### config.mk
export PLATFORM = ihp-sg13g2
export DESIGN_NAME = sensor_debouncer
export DESIGN_NICKNAME = d
export VERILOG_FILES = /design/src/rtl/sensor_pkg.sv /design/src/rtl/debounce_channel.sv /design/src/rtl/sensor_debouncer.sv
export SDC_FILE = /design/constraint.sdc
export NUM_CORES = 1
export LEC_CHECK = 0
export BUFFER_PORTS_ARGS = -buffer_cell sg13g2_buf_1
export CORE_ASPECT_RATIO = 0.75
export CORE_UTILIZATION = 44
export DETAILED_ROUTE_END_ITERATION = 10
export GPL_TIMING_DRIVEN = 0
export PLACE_DENSITY = 0.76
export SLEW_MARGIN = 25
export SYNTH_ARGS = -nofsm -noshare
export SYNTH_HDL_FRONTEND = slang
export SYNTH_HIERARCHICAL = 1
export SYNTH_SLANG_ARGS = --single-unit
### constraint.sdc
create_clock -name clk -period 0.9 [get_ports clk]
set_input_delay 0.18 -clock clk [delete_from_list [all_inputs] [get_ports clk]]
set_output_delay 0.18 -clock clk [all_outputs]
set_load 0.005 [all_outputs]
### src/rtl/sensor_pkg.sv
// Shared constants for the sensor input conditioning front end: channel count,
// channel indices and default debounce/synchronizer depths.
package sensor_pkg;

    localparam int unsigned NUM_SENSOR_CH = 6;

    localparam int unsigned CH_SENE   = 0;
    localparam int unsigned CH_SENF   = 1;
    localparam int unsigned CH_SEND   = 2;
    localparam int unsigned CH_SENA   = 3;
    localparam int unsigned CH_POWER  = 4;
    localparam int unsigned CH_BATERY = 5;

    localparam int unsigned DEF_DEBOUNCE_CYCLES = 16;
    localparam int unsigned DEF_SYNC_STAGES     = 2;

    typedef logic [NUM_SENSOR_CH-1:0] sensor_vec_t;

endpackage

### src/rtl/debounce_channel.sv
// One debounced input: synchronizer chain, run counter, committed stable level
// and a one-cycle change strobe aligned with the first cycle of the new level.
module debounce_channel
    import sensor_pkg::*;
#(
    parameter int unsigned DEBOUNCE_CYCLES = DEF_DEBOUNCE_CYCLES,
    parameter int unsigned SYNC_STAGES     = DEF_SYNC_STAGES
) (
    input  logic clk,
    input  logic reset,
    input  logic raw,
    output logic stable,
    output logic change
);

    localparam int unsigned CW = $clog2(DEBOUNCE_CYCLES) + 1;
    localparam logic [CW-1:0] CNT_LAST = CW'(DEBOUNCE_CYCLES - 1);

    logic [SYNC_STAGES-1:0] sync_q;
    logic                   synced;
    logic [CW-1:0]          cnt_q, cnt_d;
    logic                   stable_q, stable_d;
    logic                   change_q, change_d;

    assign synced = sync_q[SYNC_STAGES-1];

    always_ff @(posedge clk or posedge reset) begin
        if (reset) begin
            sync_q   <= '0;
            cnt_q    <= '0;
            stable_q <= 1'b0;
            change_q <= 1'b0;
        end else begin
            sync_q   <= {sync_q[SYNC_STAGES-2:0], raw};
            cnt_q    <= cnt_d;
            stable_q <= stable_d;
            change_q <= change_d;
        end
    end

    // Any cycle where synced agrees with stable restarts the run, so short
    // glitches never accumulate toward a commit.
    always_comb begin
        cnt_d    = cnt_q;
        stable_d = stable_q;
        change_d = 1'b0;
        if (synced == stable_q) begin
            cnt_d = '0;
        end else if (cnt_q == CNT_LAST) begin
            stable_d = synced;
            cnt_d    = '0;
            change_d = 1'b1;
        end else begin
            cnt_d = cnt_q + CW'(1);
        end
    end

    assign stable = stable_q;
    assign change = change_q;

endmodule

### src/rtl/sensor_debouncer.sv
// Debounces the four obstacle sensors, power switch and battery line, and
// raises sensors_ready once the post-reset settling time has elapsed.
module sensor_debouncer
    import sensor_pkg::*;
#(
    parameter int unsigned DEBOUNCE_CYCLES = DEF_DEBOUNCE_CYCLES,
    parameter int unsigned SYNC_STAGES     = DEF_SYNC_STAGES
) (
    input  logic       clk,
    input  logic       reset,
    input  logic       raw_SenE,
    input  logic       raw_SenF,
    input  logic       raw_SenD,
    input  logic       raw_SenA,
    input  logic       raw_power_switch,
    input  logic       raw_batery_status,
    output logic       SenE,
    output logic       SenF,
    output logic       SenD,
    output logic       SenA,
    output logic       power_switch,
    output logic       batery_status,
    output logic [5:0] event_mask,
    output logic       sensor_event,
    output logic       sensors_ready
);

    localparam int unsigned READY_AT = SYNC_STAGES + DEBOUNCE_CYCLES;
    localparam int unsigned SW       = $clog2(READY_AT + 1);

    sensor_vec_t raw_vec;
    sensor_vec_t clean_vec;
    sensor_vec_t change_vec;

    always_comb begin
        raw_vec            = '0;
        raw_vec[CH_SENE]   = raw_SenE;
        raw_vec[CH_SENF]   = raw_SenF;
        raw_vec[CH_SEND]   = raw_SenD;
        raw_vec[CH_SENA]   = raw_SenA;
        raw_vec[CH_POWER]  = raw_power_switch;
        raw_vec[CH_BATERY] = raw_batery_status;
    end

    for (genvar c = 0; c < NUM_SENSOR_CH; c++) begin : g_ch
        debounce_channel #(
            .DEBOUNCE_CYCLES(DEBOUNCE_CYCLES),
            .SYNC_STAGES    (SYNC_STAGES)
        ) u_ch (
            .clk   (clk),
            .reset (reset),
            .raw   (raw_vec[c]),
            .stable(clean_vec[c]),
            .change(change_vec[c])
        );
    end

    assign SenE          = clean_vec[CH_SENE];
    assign SenF          = clean_vec[CH_SENF];
    assign SenD          = clean_vec[CH_SEND];
    assign SenA          = clean_vec[CH_SENA];
    assign power_switch  = clean_vec[CH_POWER];
    assign batery_status = clean_vec[CH_BATERY];
    assign event_mask    = change_vec;
    assign sensor_event  = |change_vec;

    // Startup counter saturates at READY_AT; ready is sticky until reset.
    logic [SW-1:0] start_q, start_d;
    logic          ready_q, ready_d;

    always_ff @(posedge clk or posedge reset) begin
        if (reset) begin
            start_q <= '0;
            ready_q <= 1'b0;
        end else begin
            start_q <= start_d;
            ready_q <= ready_d;
        end
    end

    always_comb begin
        start_d = start_q;
        ready_d = ready_q;
        if (start_q != SW'(READY_AT)) begin
            start_d = start_q + SW'(1);
        end
        if (start_d == SW'(READY_AT)) begin
            ready_d = 1'b1;
        end
    end

    assign sensors_ready = ready_q;

endmodule

### ihp-sg13g2_excerpts/config.mk
# From ihp-sg13g2/config.mk (excerpt)
# A value set with ?= is a default, which the design's own settings replace.
export DONT_USE_CELLS += \
sg13g2_lgcp_1 \
sg13g2_sighold \
sg13g2_slgcp_1 \
sg13g2_dfrbp_2
export CORE_MARGIN ?= 17.5
export PLACE_DENSITY ?= 0.65
export MIN_ROUTING_LAYER    ?= Metal2
export MAX_ROUTING_LAYER    ?= Metal5
### ihp-sg13g2_excerpts/tech.lef
# From ihp-sg13g2/lef/sg13g2_tech.lef (excerpt)
LAYER Metal1
  TYPE ROUTING ;
  DIRECTION HORIZONTAL ;
  PITCH 0.42 ;
  WIDTH 0.16 ;
END Metal1
LAYER Metal2
  TYPE ROUTING ;
  DIRECTION VERTICAL ;
  PITCH 0.48 ;
  WIDTH 0.20 ;
END Metal2
LAYER Metal3
  TYPE ROUTING ;
  DIRECTION HORIZONTAL ;
  PITCH 0.42 ;
  WIDTH 0.20 ;
END Metal3
LAYER Metal4
  TYPE ROUTING ;
  DIRECTION VERTICAL ;
  PITCH 0.48 ;
  WIDTH 0.20 ;
END Metal4
LAYER Metal5
  TYPE ROUTING ;
  DIRECTION HORIZONTAL ;
  PITCH 0.42 ;
  WIDTH 0.20 ;
END Metal5
# From ihp-sg13g2/lef/sg13g2_stdcell.lef (excerpt)
SITE CoreSite
  CLASS CORE ;
  SIZE 0.48 BY 3.78 ;
END CoreSite
### ihp-sg13g2_excerpts/setRC.tcl
# From ihp-sg13g2/setRC.tcl (excerpt)
# Resistance in kohm and capacitance in pF, per um of wire. Final timing uses extracted values instead.
set_layer_rc -layer Metal2 -resistance 2.53519E-03 -capacitance 1.69121E-04
set_layer_rc -layer Metal3 -resistance 1.54329E-03 -capacitance 1.82832E-04
set_layer_rc -layer Metal4 -resistance 6.31424E-04 -capacitance 1.66454E-04
set_layer_rc -layer Metal5 -resistance 6.84051E-04 -capacitance 8.57431E-05
set_wire_rc -signal -resistance 2.07259E-03 -capacitance 1.73072E-04
set_wire_rc -clock -resistance 2.48603E-03 -capacitance 1.44812E-04
### ihp-sg13g2_excerpts/cells.lib
/* Excerpt of the cell library that the flow read, with its values unchanged. It holds, for a
   selection of cell families, the type with the most instances after synthesis of run 1. Some cells
   of the worst setup path after layout of run 1 are included. Delay tables are given for some arcs
   of that path. Everything else is left out. */
/* ihp-sg13g2/lib/sg13g2_stdcell_typ_1p20V_25C.lib */
library (sg13g2_stdcell_typ_1p20V_25C) {
  delay_model : table_lookup;
  capacitive_load_unit (1,pf);
  leakage_power_unit : "1pW";
  time_unit : "1ns";
  voltage_unit : "1V";
  nom_temperature : 25;
  nom_voltage : 1.2;
  operating_conditions (sg13g2_stdcell_typ_1p20V_25C) {
    process : 1;
    temperature : 25;
    voltage : 1.2;
  }
  lu_table_template (TIMING_DELAY_7x7ds1) {
    variable_1 : input_net_transition;
    variable_2 : total_output_net_capacitance;
  }
  cell (sg13g2_dfrbpq_1) {
    area : 48.9888;
    cell_leakage_power : 510.516;
    pin (Q) {
      direction : "output";
      function : "IQ";
      max_capacitance : 0.3;
    }
    pin (CLK) {
      direction : "input";
      capacitance : 0.00276968;
    }
    pin (D) {
      direction : "input";
      capacitance : 0.00141962;
    }
    pin (RESET_B) {
      direction : "input";
      capacitance : 0.00508666;
    }
    ff (IQ,IQN) {
      clear : "RESET_B'";
      clocked_on : "CLK";
      next_state : "D";
    }
  }
  cell (sg13g2_dfrbpq_2) {
    area : 50.8032;
    pin (Q) {
      direction : "output";
      function : "IQ";
      max_capacitance : 0.6;
      timing () {
        related_pin : "CLK";
        timing_sense : non_unate;
        timing_type : rising_edge;
        cell_fall (TIMING_DELAY_7x7ds1) {
          index_1 ("0.0186, 0.0966, 0.174, 0.3294, 0.6408, 1.263, 2.5074");
          index_2 ("0.001, 0.0468, 0.078, 0.1296, 0.216, 0.36, 0.6");
          values ( \
            "0.166796, 0.229169, 0.264228, 0.321604, 0.417295, 0.576601, 0.841756", \
            "0.204373, 0.266674, 0.301771, 0.359087, 0.454836, 0.614001, 0.879566", \
            "0.229688, 0.291984, 0.327085, 0.384473, 0.480137, 0.639458, 0.904642", \
            "0.266348, 0.328652, 0.363775, 0.42114, 0.516847, 0.676008, 0.941281", \
            "0.317347, 0.379652, 0.414753, 0.472102, 0.567793, 0.727, 0.992259", \
            "0.386113, 0.448498, 0.483598, 0.540978, 0.636648, 0.795895, 1.06114", \
            "0.47277, 0.535037, 0.570129, 0.627507, 0.723248, 0.882508, 1.14765" \
          );
        }
      }
    }
    pin (CLK) {
      direction : "input";
      capacitance : 0.00277906;
    }
    pin (D) {
      direction : "input";
      capacitance : 0.00142328;
    }
    pin (RESET_B) {
      direction : "input";
      capacitance : 0.00513072;
    }
    ff (IQ,IQN) {
      clear : "RESET_B'";
      clocked_on : "CLK";
      next_state : "D";
    }
  }
  cell (sg13g2_inv_1) {
    area : 5.4432;
    cell_leakage_power : 63.0032;
    pin (Y) {
      direction : "output";
      function : "!(A)";
      max_capacitance : 0.3;
    }
    pin (A) {
      direction : "input";
      capacitance : 0.00286745;
    }
  }
  cell (sg13g2_nand2_1) {
    area : 7.2576;
    cell_leakage_power : 81.2456;
    pin (Y) {
      direction : "output";
      function : "!(A*B)";
      max_capacitance : 0.3;
    }
    pin (A) {
      direction : "input";
      capacitance : 0.00288593;
    }
    pin (B) {
      direction : "input";
      capacitance : 0.00297812;
    }
  }
  cell (sg13g2_nor2_1) {
    area : 7.2576;
    cell_leakage_power : 82.9235;
    pin (Y) {
      direction : "output";
      function : "!(A+B)";
      max_capacitance : 0.3;
    }
    pin (A) {
      direction : "input";
      capacitance : 0.00304068;
    }
    pin (B) {
      direction : "input";
      capacitance : 0.00291906;
    }
  }
  cell (sg13g2_nor4_2) {
    area : 21.7728;
    pin (Y) {
      direction : "output";
      function : "!(A+B+C+D)";
      max_capacitance : 0.6;
      timing () {
        related_pin : "A";
        timing_sense : negative_unate;
        timing_type : combinational;
        cell_rise (TIMING_DELAY_7x7ds1) {
          index_1 ("0.0186, 0.0966, 0.174, 0.3294, 0.6408, 1.263, 2.5074");
          index_2 ("0.001, 0.0468, 0.078, 0.1296, 0.216, 0.36, 0.6");
          values ( \
            "0.111204, 0.386114, 0.570494, 0.875226, 1.38517, 2.23498, 3.65122", \
            "0.13666, 0.41212, 0.597162, 0.9026, 1.41326, 2.26325, 3.67965", \
            "0.153314, 0.431654, 0.616906, 0.92241, 1.43355, 2.28362, 3.69974", \
            "0.175937, 0.465974, 0.651832, 0.95763, 1.47227, 2.31937, 3.73643", \
            "0.202236, 0.523651, 0.715443, 1.02435, 1.53574, 2.3867, 3.80406", \
            "0.226634, 0.61119, 0.819002, 1.14323, 1.66535, 2.51877, 3.93516", \
            "0.251214, 0.738489, 0.981652, 1.3404, 1.89618, 2.77534, 4.20275" \
          );
        }
      }
    }
    pin (A) {
      direction : "input";
      capacitance : 0.00575888;
    }
    pin (B) {
      direction : "input";
      capacitance : 0.00571716;
    }
    pin (C) {
      direction : "input";
      capacitance : 0.00567206;
    }
    pin (D) {
      direction : "input";
      capacitance : 0.00553397;
    }
  }
  cell (sg13g2_xnor2_1) {
    area : 14.5152;
    cell_leakage_power : 194.767;
    pin (Y) {
      direction : "output";
      function : "!(A^B)";
      max_capacitance : 0.3;
    }
    pin (A) {
      direction : "input";
      capacitance : 0.00562179;
    }
    pin (B) {
      direction : "input";
      capacitance : 0.00508831;
    }
  }
}
# The excerpt's cells in the synthesized netlist of run 1
synth_cell_usage:
  columns: ["cell_type", "n", "total_area_um2"]
  rows:
  - ["dfrbpq_1", 60, 2939.3]
  - ["nor2_1", 25, 181.4]
  - ["xnor2_1", 15, 217.7]
  - ["nand2_1", 8, 58.1]
  - ["inv_1", 8, 43.5]
  - ["other types (11)", 61, 707.6]
  - ["all cells", 177, 4147.7]

# Cell delays on the worst setup path of the routed design of run 1
# With extracted wires. A load is pins plus wire; the timer also models wire resistance, so a delay can differ from the table's value at that load.
layout_path_start:
  path_type: "flip-flop to output port"
  launch_clk_at_ns: 0.3182
layout_arcs:
  columns: ["cell_type", "arc", "edge_in_out", "input_wire_delay_ns", "in_slew_ns", "output_load_pF", "arc_delay_ns", "t_out_ns"]
  rows:
  - ["dfrbpq_2", "CLK->Q", "rise->fall", 0.0000, 0.0287, 0.0148, 0.1903, 0.5085]
  - ["nor4_2", "A->Y", "fall->rise", 0.0003, 0.0356, 0.0068, 0.1515, 0.6603]
  - ["nand2_1", "A->Y", "rise->fall", 0.0001, 0.1189, 0.0035, 0.0697, 0.7300]
  - ["buf_2", "A->X", "fall->fall", 0.0000, 0.0492, 0.0072, 0.0836, 0.8137]
layout_capture:
  arrival_ns: 0.8138
  required_time_ns: 0.7200
  slack_ns: -0.0938

==> results.md, run 1 <==
- Tot Pwr: slightly below 6 mW
- Initial core utilization: 0.467
- Tapcells: 0
- Fin crit share: 1.10
- Post-route ant nets: 0
- Fmax: between 1000 and 1500 MHz
- Die Span Y: roughly 120 um
- Vias/cell: about 5.6
- Max-capacitance violation count: 0
- Clock share of power: 0.347
- Die width: 147 um
- Post-synthesis cell count: around 180
- Critical Path RT: 0.72 ns
- H-Tree Depth: 4
- TritonCTS clock tree: done
- Worst IR drop on VDD: between 9 and 10 mV
- Metal2 wire length: about 3200 um
- Worst Setup End Kind: primary output
- Critical Path Start Type: flop
- Final Critical Period: 0.994 ns
- Largest net degree at the start of global routing: 17
- Later-pin clock latency in the skew report: ~0.32 ns
- #FFs+latches synth: 60
- Register area share after synthesis: 0.709
- Leakage: roughly 280 nW
- Max-fanout violation count: 1
- DIE AREA: roughly 18,000 sq um
- CP max FO: 2
- Share of layout cells above drive strength 1: 0.120
- DR WL Metal3: between 2000 and 2500 um
- Flop pwr share: 0.629
- DRT iter0 DRCs: between 60 and 70
- Num CTS Buffers: 17
- Int Power: 5.08 mW
- Drc violations: 0
- WP data arrival: 0.81 ns
- Final Hold Viols: 0
- Gpl congestion: about 0.46
- Combinational fraction of design power: 0.024
- Yosys warns: 9
- Dpl hpwl: 3810 um
- Input/output buffers: 21
- Core ar.: approximately 8900 sq um
- First drt pass iteration count: 2
- Final setup fails: 1
- Floorplan row count: 21
- Violated checks: max-fanout violations, negative setup slack
- Slew @ Worst Pin: around 0.24 ns
- Post-Syn Area: about 4100 sq um
- GRT Residual Overflow: 0
- Synthesis-to-finish area growth: 17.8%
- Drt total wl: 5320 um
- CTS clk-pin slew, worst paths: 0.03 ns
- Clk sinks: 60
- Slew headroom: 0.902
- First-pass GRT wire length: 8470 um
- Ant. Diodes: 0
- Status: complete, but fails checks
- All-layer global routing usage: 0.0453
- Initial antenna violation count: 0
- Vias in the first global route: approximately 1,400
- Vias after detailed routing: ~1,300
- Cell variety after synth: 16
- NetSw: 0.831 mW
- Sw frac: 0.141
- Commonest non-fill, non-tap cell in the layout: dfrbpq_1
- Layout Skew: 0.00258 ns
- Final worst setup slack: -0.0938 ns
- I/O pins: 22
- Clock Path Buffers: 2
- Power Density: roughly 1200 nW/um^2
- Max Used Layer: Metal4
- Final nets: roughly 240
- Place WS: 0.0587 ns
- HP Class: input pin to async pin
- Slew Viols, Final: 0
- Filler cells: about 450
- Syn nets: ~190
- RSZ-0062 raised after global routing: yes
- WL per Instance: approximately 23 um
- Syn_area_per_cell: 23.4 sq um
- Most frequent cells in the layout: 57 x dfrbpq_1, 28 x buf_1, 25 x nor2_1
- Metal4 WL post-DR: 25 um
- Root buffer cell: buf_4
- Critical path class: flop to primary output
## layer usage
metal | GRT usage | vias to the layer above
Metal1 | - | 739
Metal2 | 0.123 | 566
Metal3 | 0.0658 | 7
Metal4 | 0 | 0
Metal5 | 0 | -
## repair_timing
action	4_1_cts	5_1_grt
resized for setup	3	2
endpoints found under the hold margin	6	0
setup buffers	2	0
endpoints found under the setup margin	1	2
hold buffers	6	0
pin swaps	2	1
## metrics by stage
stage	instance area, sq um	TNS (ns)	hold slack [ns]	utilization	cells
2_1_floorplan	4150	0	0.184	-	177
3_3_place_gp	4300	0	0.184	0.484	198
3_5_place_dp	4340	0	0.185	0.489	204
4_1_cts	4880	-0.0670	0.181	0.550	233
5_1_grt	4890	-0.161	0.172	0.551	233
6_report	4890	-0.0938	0.181	0.551	233
## worst max-delay path, cell delays in order, from the launching register on
cell,delay [ns]
dfrbpq_2,0.19
nor4_2,0.15
nand2_1,0.07
buf_2,0.08
## sequential cells by signal, indices dropped and copies added (netlist names)
name	flops
g_ch.u_ch/change	6
g_ch.u_ch/stable	6
sensors_ready	1
g_ch.u_ch/sync_q	12
start_q	5
g_ch.u_ch/cnt_q	30
## area by class of cell
type / instances / area (sq um) / area share
clock buffer: 17 / 392 / 0.0802
multi-input combinational: 109 / 1180 / 0.241
clock inverter: 4 / 21.8 / 0.00445
inverter: 8 / 43.5 / 0.00891
timing repair buffer: 35 / 310 / 0.0635
sequential: 60 / 2940 / 0.602
## final timing paths
check                                                       from  slack [ns]                                to  cells after the start
worst min register to register  g_ch[5].u_ch/sync_q[0]$_DFF_PP0_        0.19  g_ch[5].u_ch/sync_q[1]$_DFF_PP0_                      0
worst max-delay path               g_ch[2].u_ch/change$_DFF_PP0_       -0.09                      sensor_event                      3
worst min-delay path                                       reset        0.18   g_ch[1].u_ch/stable$_DFFE_PP0P_                      2
worst max register to register   g_ch[1].u_ch/cnt_q[0]$_DFF_PP0_        0.06   g_ch[1].u_ch/stable$_DFFE_PP0P_                      3
max in group asynchronous                                  reset        0.41     g_ch[5].u_ch/change$_DFF_PP0_                      3
min in group clk                g_ch[5].u_ch/sync_q[0]$_DFF_PP0_        0.19  g_ch[5].u_ch/sync_q[1]$_DFF_PP0_                      0
## cells in the mapped netlist
| library cell | n | area (sq um) |
|---|---|---|
| a21o_1 | 1 | 12.7 |
| a21oi_1 | 1 | 9.07 |
| and2_1 | 6 | 54.4 |
| dfrbpq_1 | 60 | 2940 |
| inv_1 | 8 | 43.5 |
| mux2_1 | 6 | 109 |
| nand2_1 | 8 | 58.1 |
| nand3_1 | 7 | 63.5 |
| nand4_1 | 7 | 76.2 |
| nor2_1 | 25 | 181 |
| nor2_2 | 6 | 65.3 |
| nor2b_1 | 6 | 54.4 |
| nor3_1 | 7 | 63.5 |
| nor4_1 | 1 | 10.9 |
| xnor2_1 | 15 | 218 |
| xor2_1 | 13 | 189 |
## power groups by stage
stage	clock, mW	combinational (mW)	sequential [mW]
6_report	2.05	0.141	3.72
5_1_grt	2.20	0.158	3.73
3_3_place_gp	0	0.114	3.75
4_1_cts	2.09	0.144	3.72
3_5_place_dp	0	0.125	3.76
2_1_floorplan	0	0.0903	3.74
## kinds of logic after synthesis
logic type | after synthesis | synth area share
multiplexers | 6 | 0.0262
flip-flops | 60 | 0.709
AND/OR/NAND/NOR | 73 | 0.151
XOR/XNOR | 28 | 0.0980
AO/OA/AOI/OAI | 2 | 0.00525
buffers and inverters | 8 | 0.0105
No activity file was read; power rests on OpenSTA's default activity.
==> run 2: changes to the inputs <==
--- a/config.mk
+++ b/config.mk
@@ -11,6 +11,7 @@
 export DETAILED_ROUTE_END_ITERATION = 10
 export GPL_TIMING_DRIVEN = 0
 export PLACE_DENSITY = 0.76
+export SETUP_SLACK_MARGIN = 0.02
 export SLEW_MARGIN = 25
 export SYNTH_ARGS = -nofsm -noshare
 export SYNTH_HDL_FRONTEND = slang
==> run 2 against run 1 <==
The flow still finishes with violations (max-fanout violations, negative setup slack). Combinational power barely moved. Critical path depth stayed put. Global-route usage is the same. Register-to-register slack about the same. Clock skew rose by 0.0035 ns. First-iteration DRC count shrank 9.1%. Clock power hardly changed. Largest cell class unchanged.
==> results.md, run 2 (synthesized netlist as in run 1, its figures left out) <==
- Max-capacitance violation count: 0 (unchanged)
- Die Span Y: 119 um (unchanged)
- First-pass GRT wire length: 8470 um (unchanged)
- Critical Path Start Type: flop (unchanged)
- Floorplan row count: 21 (unchanged)
- Final nets: 240 (was 239)
- CTS clk-pin slew, worst paths: 0.03 ns (about the same)
- Critical Path RT: 0.72 ns (about the same)
- Vias after detailed routing: 1,317 (was 1,312)
- Vias in the first global route: 1,383 (unchanged)
- Largest regs: g_ch.u_ch/cnt_q (30), g_ch.u_ch/sync_q (12) (unchanged)
- Largest register FFs: 30 (unchanged)
- Ant. Diodes: 0 (unchanged)
- Synthesis-to-finish area growth: 18.1% (was 17.8%)
- Status: complete, but fails checks (unchanged)
- Final Critical Period: 0.992 ns (was 0.994 ns)
- GRT Residual Overflow: 0 (unchanged)
- Violated checks: max-fanout violations, negative setup slack (unchanged)
- Commonest non-fill, non-tap cell in the layout: dfrbpq_1 (unchanged)
- CP Launch Point: g_ch[2].u_ch/change$_DFF_PP0_ (unchanged)
- DRT iter0 DRCs: 60 (was 66)
- Final setup fails: 1 (unchanged)
- Tapcells: 0 (unchanged)
- Die width: 147 um (unchanged)
- Later-pin clock latency in the skew report: 0.32 ns (about the same)
- Power Density: 1210 nW/um^2 (about the same)
- RSZ-0062 raised after global routing: yes (unchanged)
- Clock Path Buffers: 2 (unchanged)
- Fin crit share: 1.10 (about the same)
- WL per Instance: 22.8 um (about the same)
- Core ar.: 8880 sq um (unchanged)
- Reg2reg end: g_ch[1].u_ch/stable$_DFFE_PP0P_ (unchanged)
- CP max FO: 2 (unchanged)
- Input/output buffers: 21 (unchanged)
- Max-fanout violation count: 1 (unchanged)
- All-layer global routing usage: 0.0453 (unchanged)
- Worst Setup End Kind: primary output (unchanged)
- HP Class: input pin to async pin (unchanged)
- DIE AREA: 17,500 sq um (unchanged)
- Hold Worst Slack: 0.183 ns (was 0.181 ns)
- Num CTS Buffers: 17 (unchanged)
- Slew Viols, Final: 0 (unchanged)
- First drt pass iteration count: 2 (unchanged)
- TritonCTS clock tree: done (unchanged)
- Leakage: 283 nW (about the same)
- Post-route ant nets: 0 (unchanged)
- Initial antenna violation count: 0 (unchanged)
- Tot Pwr: 5.91 mW (about the same)
- Worst IR drop on VDD: 9.55 mV (about the same)
- Vias/cell: 5.63 (about the same)
- Gpl congestion: 0.463 (unchanged)
- Final Hold Viols: 0 (unchanged)
- Root buffer cell: buf_4 (unchanged)
- WP data arrival: 0.81 ns (about the same)
- Drt total wl: 5340 um (was 5320 um)
- Worst R2R Setup Slack: 0.06 ns (about the same)
- Critical path class: flop to primary output (unchanged)
- Initial core utilization: 0.467 (unchanged)
- Slew @ Worst Pin: 0.244 ns (was 0.245 ns)
- Drc violations: 0 (unchanged)
- Dpl hpwl: 3810 um (unchanged)
- Layout Skew: 0.00608 ns (was 0.00258 ns)
- Fmax: 1010 MHz (about the same)
- I/O pins: 22 (unchanged)
- Slew headroom: 0.903 (was 0.902)
- Worst Reg-to-Reg Cells: 3 (unchanged)
- Share of layout cells above drive strength 1: 0.124 (was 0.120)
- H-Tree Depth: 4 (unchanged)
- Most frequent cells in the layout: 57 x dfrbpq_1, 28 x buf_1, 25 x nor2_1 (unchanged)
- Largest net degree at the start of global routing: 17 (unchanged)
- Clk sinks: 60 (unchanged)
- Final Util: 0.552 (was 0.551)
- RR Startpoint: g_ch[1].u_ch/cnt_q[0]$_DFF_PP0_ (unchanged)
- Reg with most FFs: g_ch.u_ch/cnt_q (unchanged)
- Final worst setup slack: -0.0916 ns (was -0.0938 ns)
- Fin Setup TNS: -0.0916 ns (was -0.0938 ns)
## run 2: repair_timing
| item | 4_1_cts | 5_1_grt |
|---|---|---|
| cloned | 0 | 0 |
| setup buffers | 2 | 1 |
| pin swaps | 2 | 2 |
| hold endpoints to repair | 6 | 0 |
| setup endpoints to repair | 1 | 4 |
| hold buffers | 6 | 0 |
| resized for setup | 3 | 3 |
## run 2: layout make-up
cell class | instances | area [sq um]
clock buffer | 17 | 392
sequential | 60 | 2940
timing repair buffer | 36 | 319
multi-input combinational | 109 | 1180
fill | 453 | 3980
clock inverter | 4 | 21.8
inverter | 8 | 43.5
## run 2: worst max-delay path: stages (launching register included)
cell,delay [ns]
dfrbpq_2,0.19
nor4_2,0.15
nand2_1,0.07
buf_2,0.08
## run 2: routing by layer
layer / vias up / wire (um) / GRT usage
Metal2: 569 / 3230 / 0.123
Metal1: 741 / - / -
Metal5: - / 0 / 0
Metal4: 0 / 25 / 0
Metal3: 7 / 2080 / 0.0658
## run 2: worst max path at each step
stage          depth (start not counted)                                to
2_1_floorplan                          3   g_ch[0].u_ch/stable$_DFFE_PP0P_
3_3_place_gp                           3   g_ch[1].u_ch/stable$_DFFE_PP0P_
3_5_place_dp                           3  g_ch[4].u_ch/sync_q[0]$_DFF_PP0_
4_1_cts                                3                      sensor_event
5_1_grt                                3                      sensor_event
6_report                               3                      sensor_event
## run 2: where the power goes
| group | switching [mW] | internal [mW] | total [mW] |
|---|---|---|---|
| Sequential | 0.0500 | 3.67 | 3.72 |
| Combinational | 0.0775 | 0.0635 | 0.141 |
| Clock | 0.704 | 1.35 | 2.05 |
## run 2: metrics by stage
step | cells | area (sq um) | setup slack [ns]
after global placement | 198 | 4300 | 0.102
after CTS | 233 | 4880 | -0.0670
after global routing | 234 | 4900 | -0.161
after floorplan | 177 | 4150 | 0.178
final | 234 | 4900 | -0.0916
after detailed placement | 204 | 4340 | 0.0587
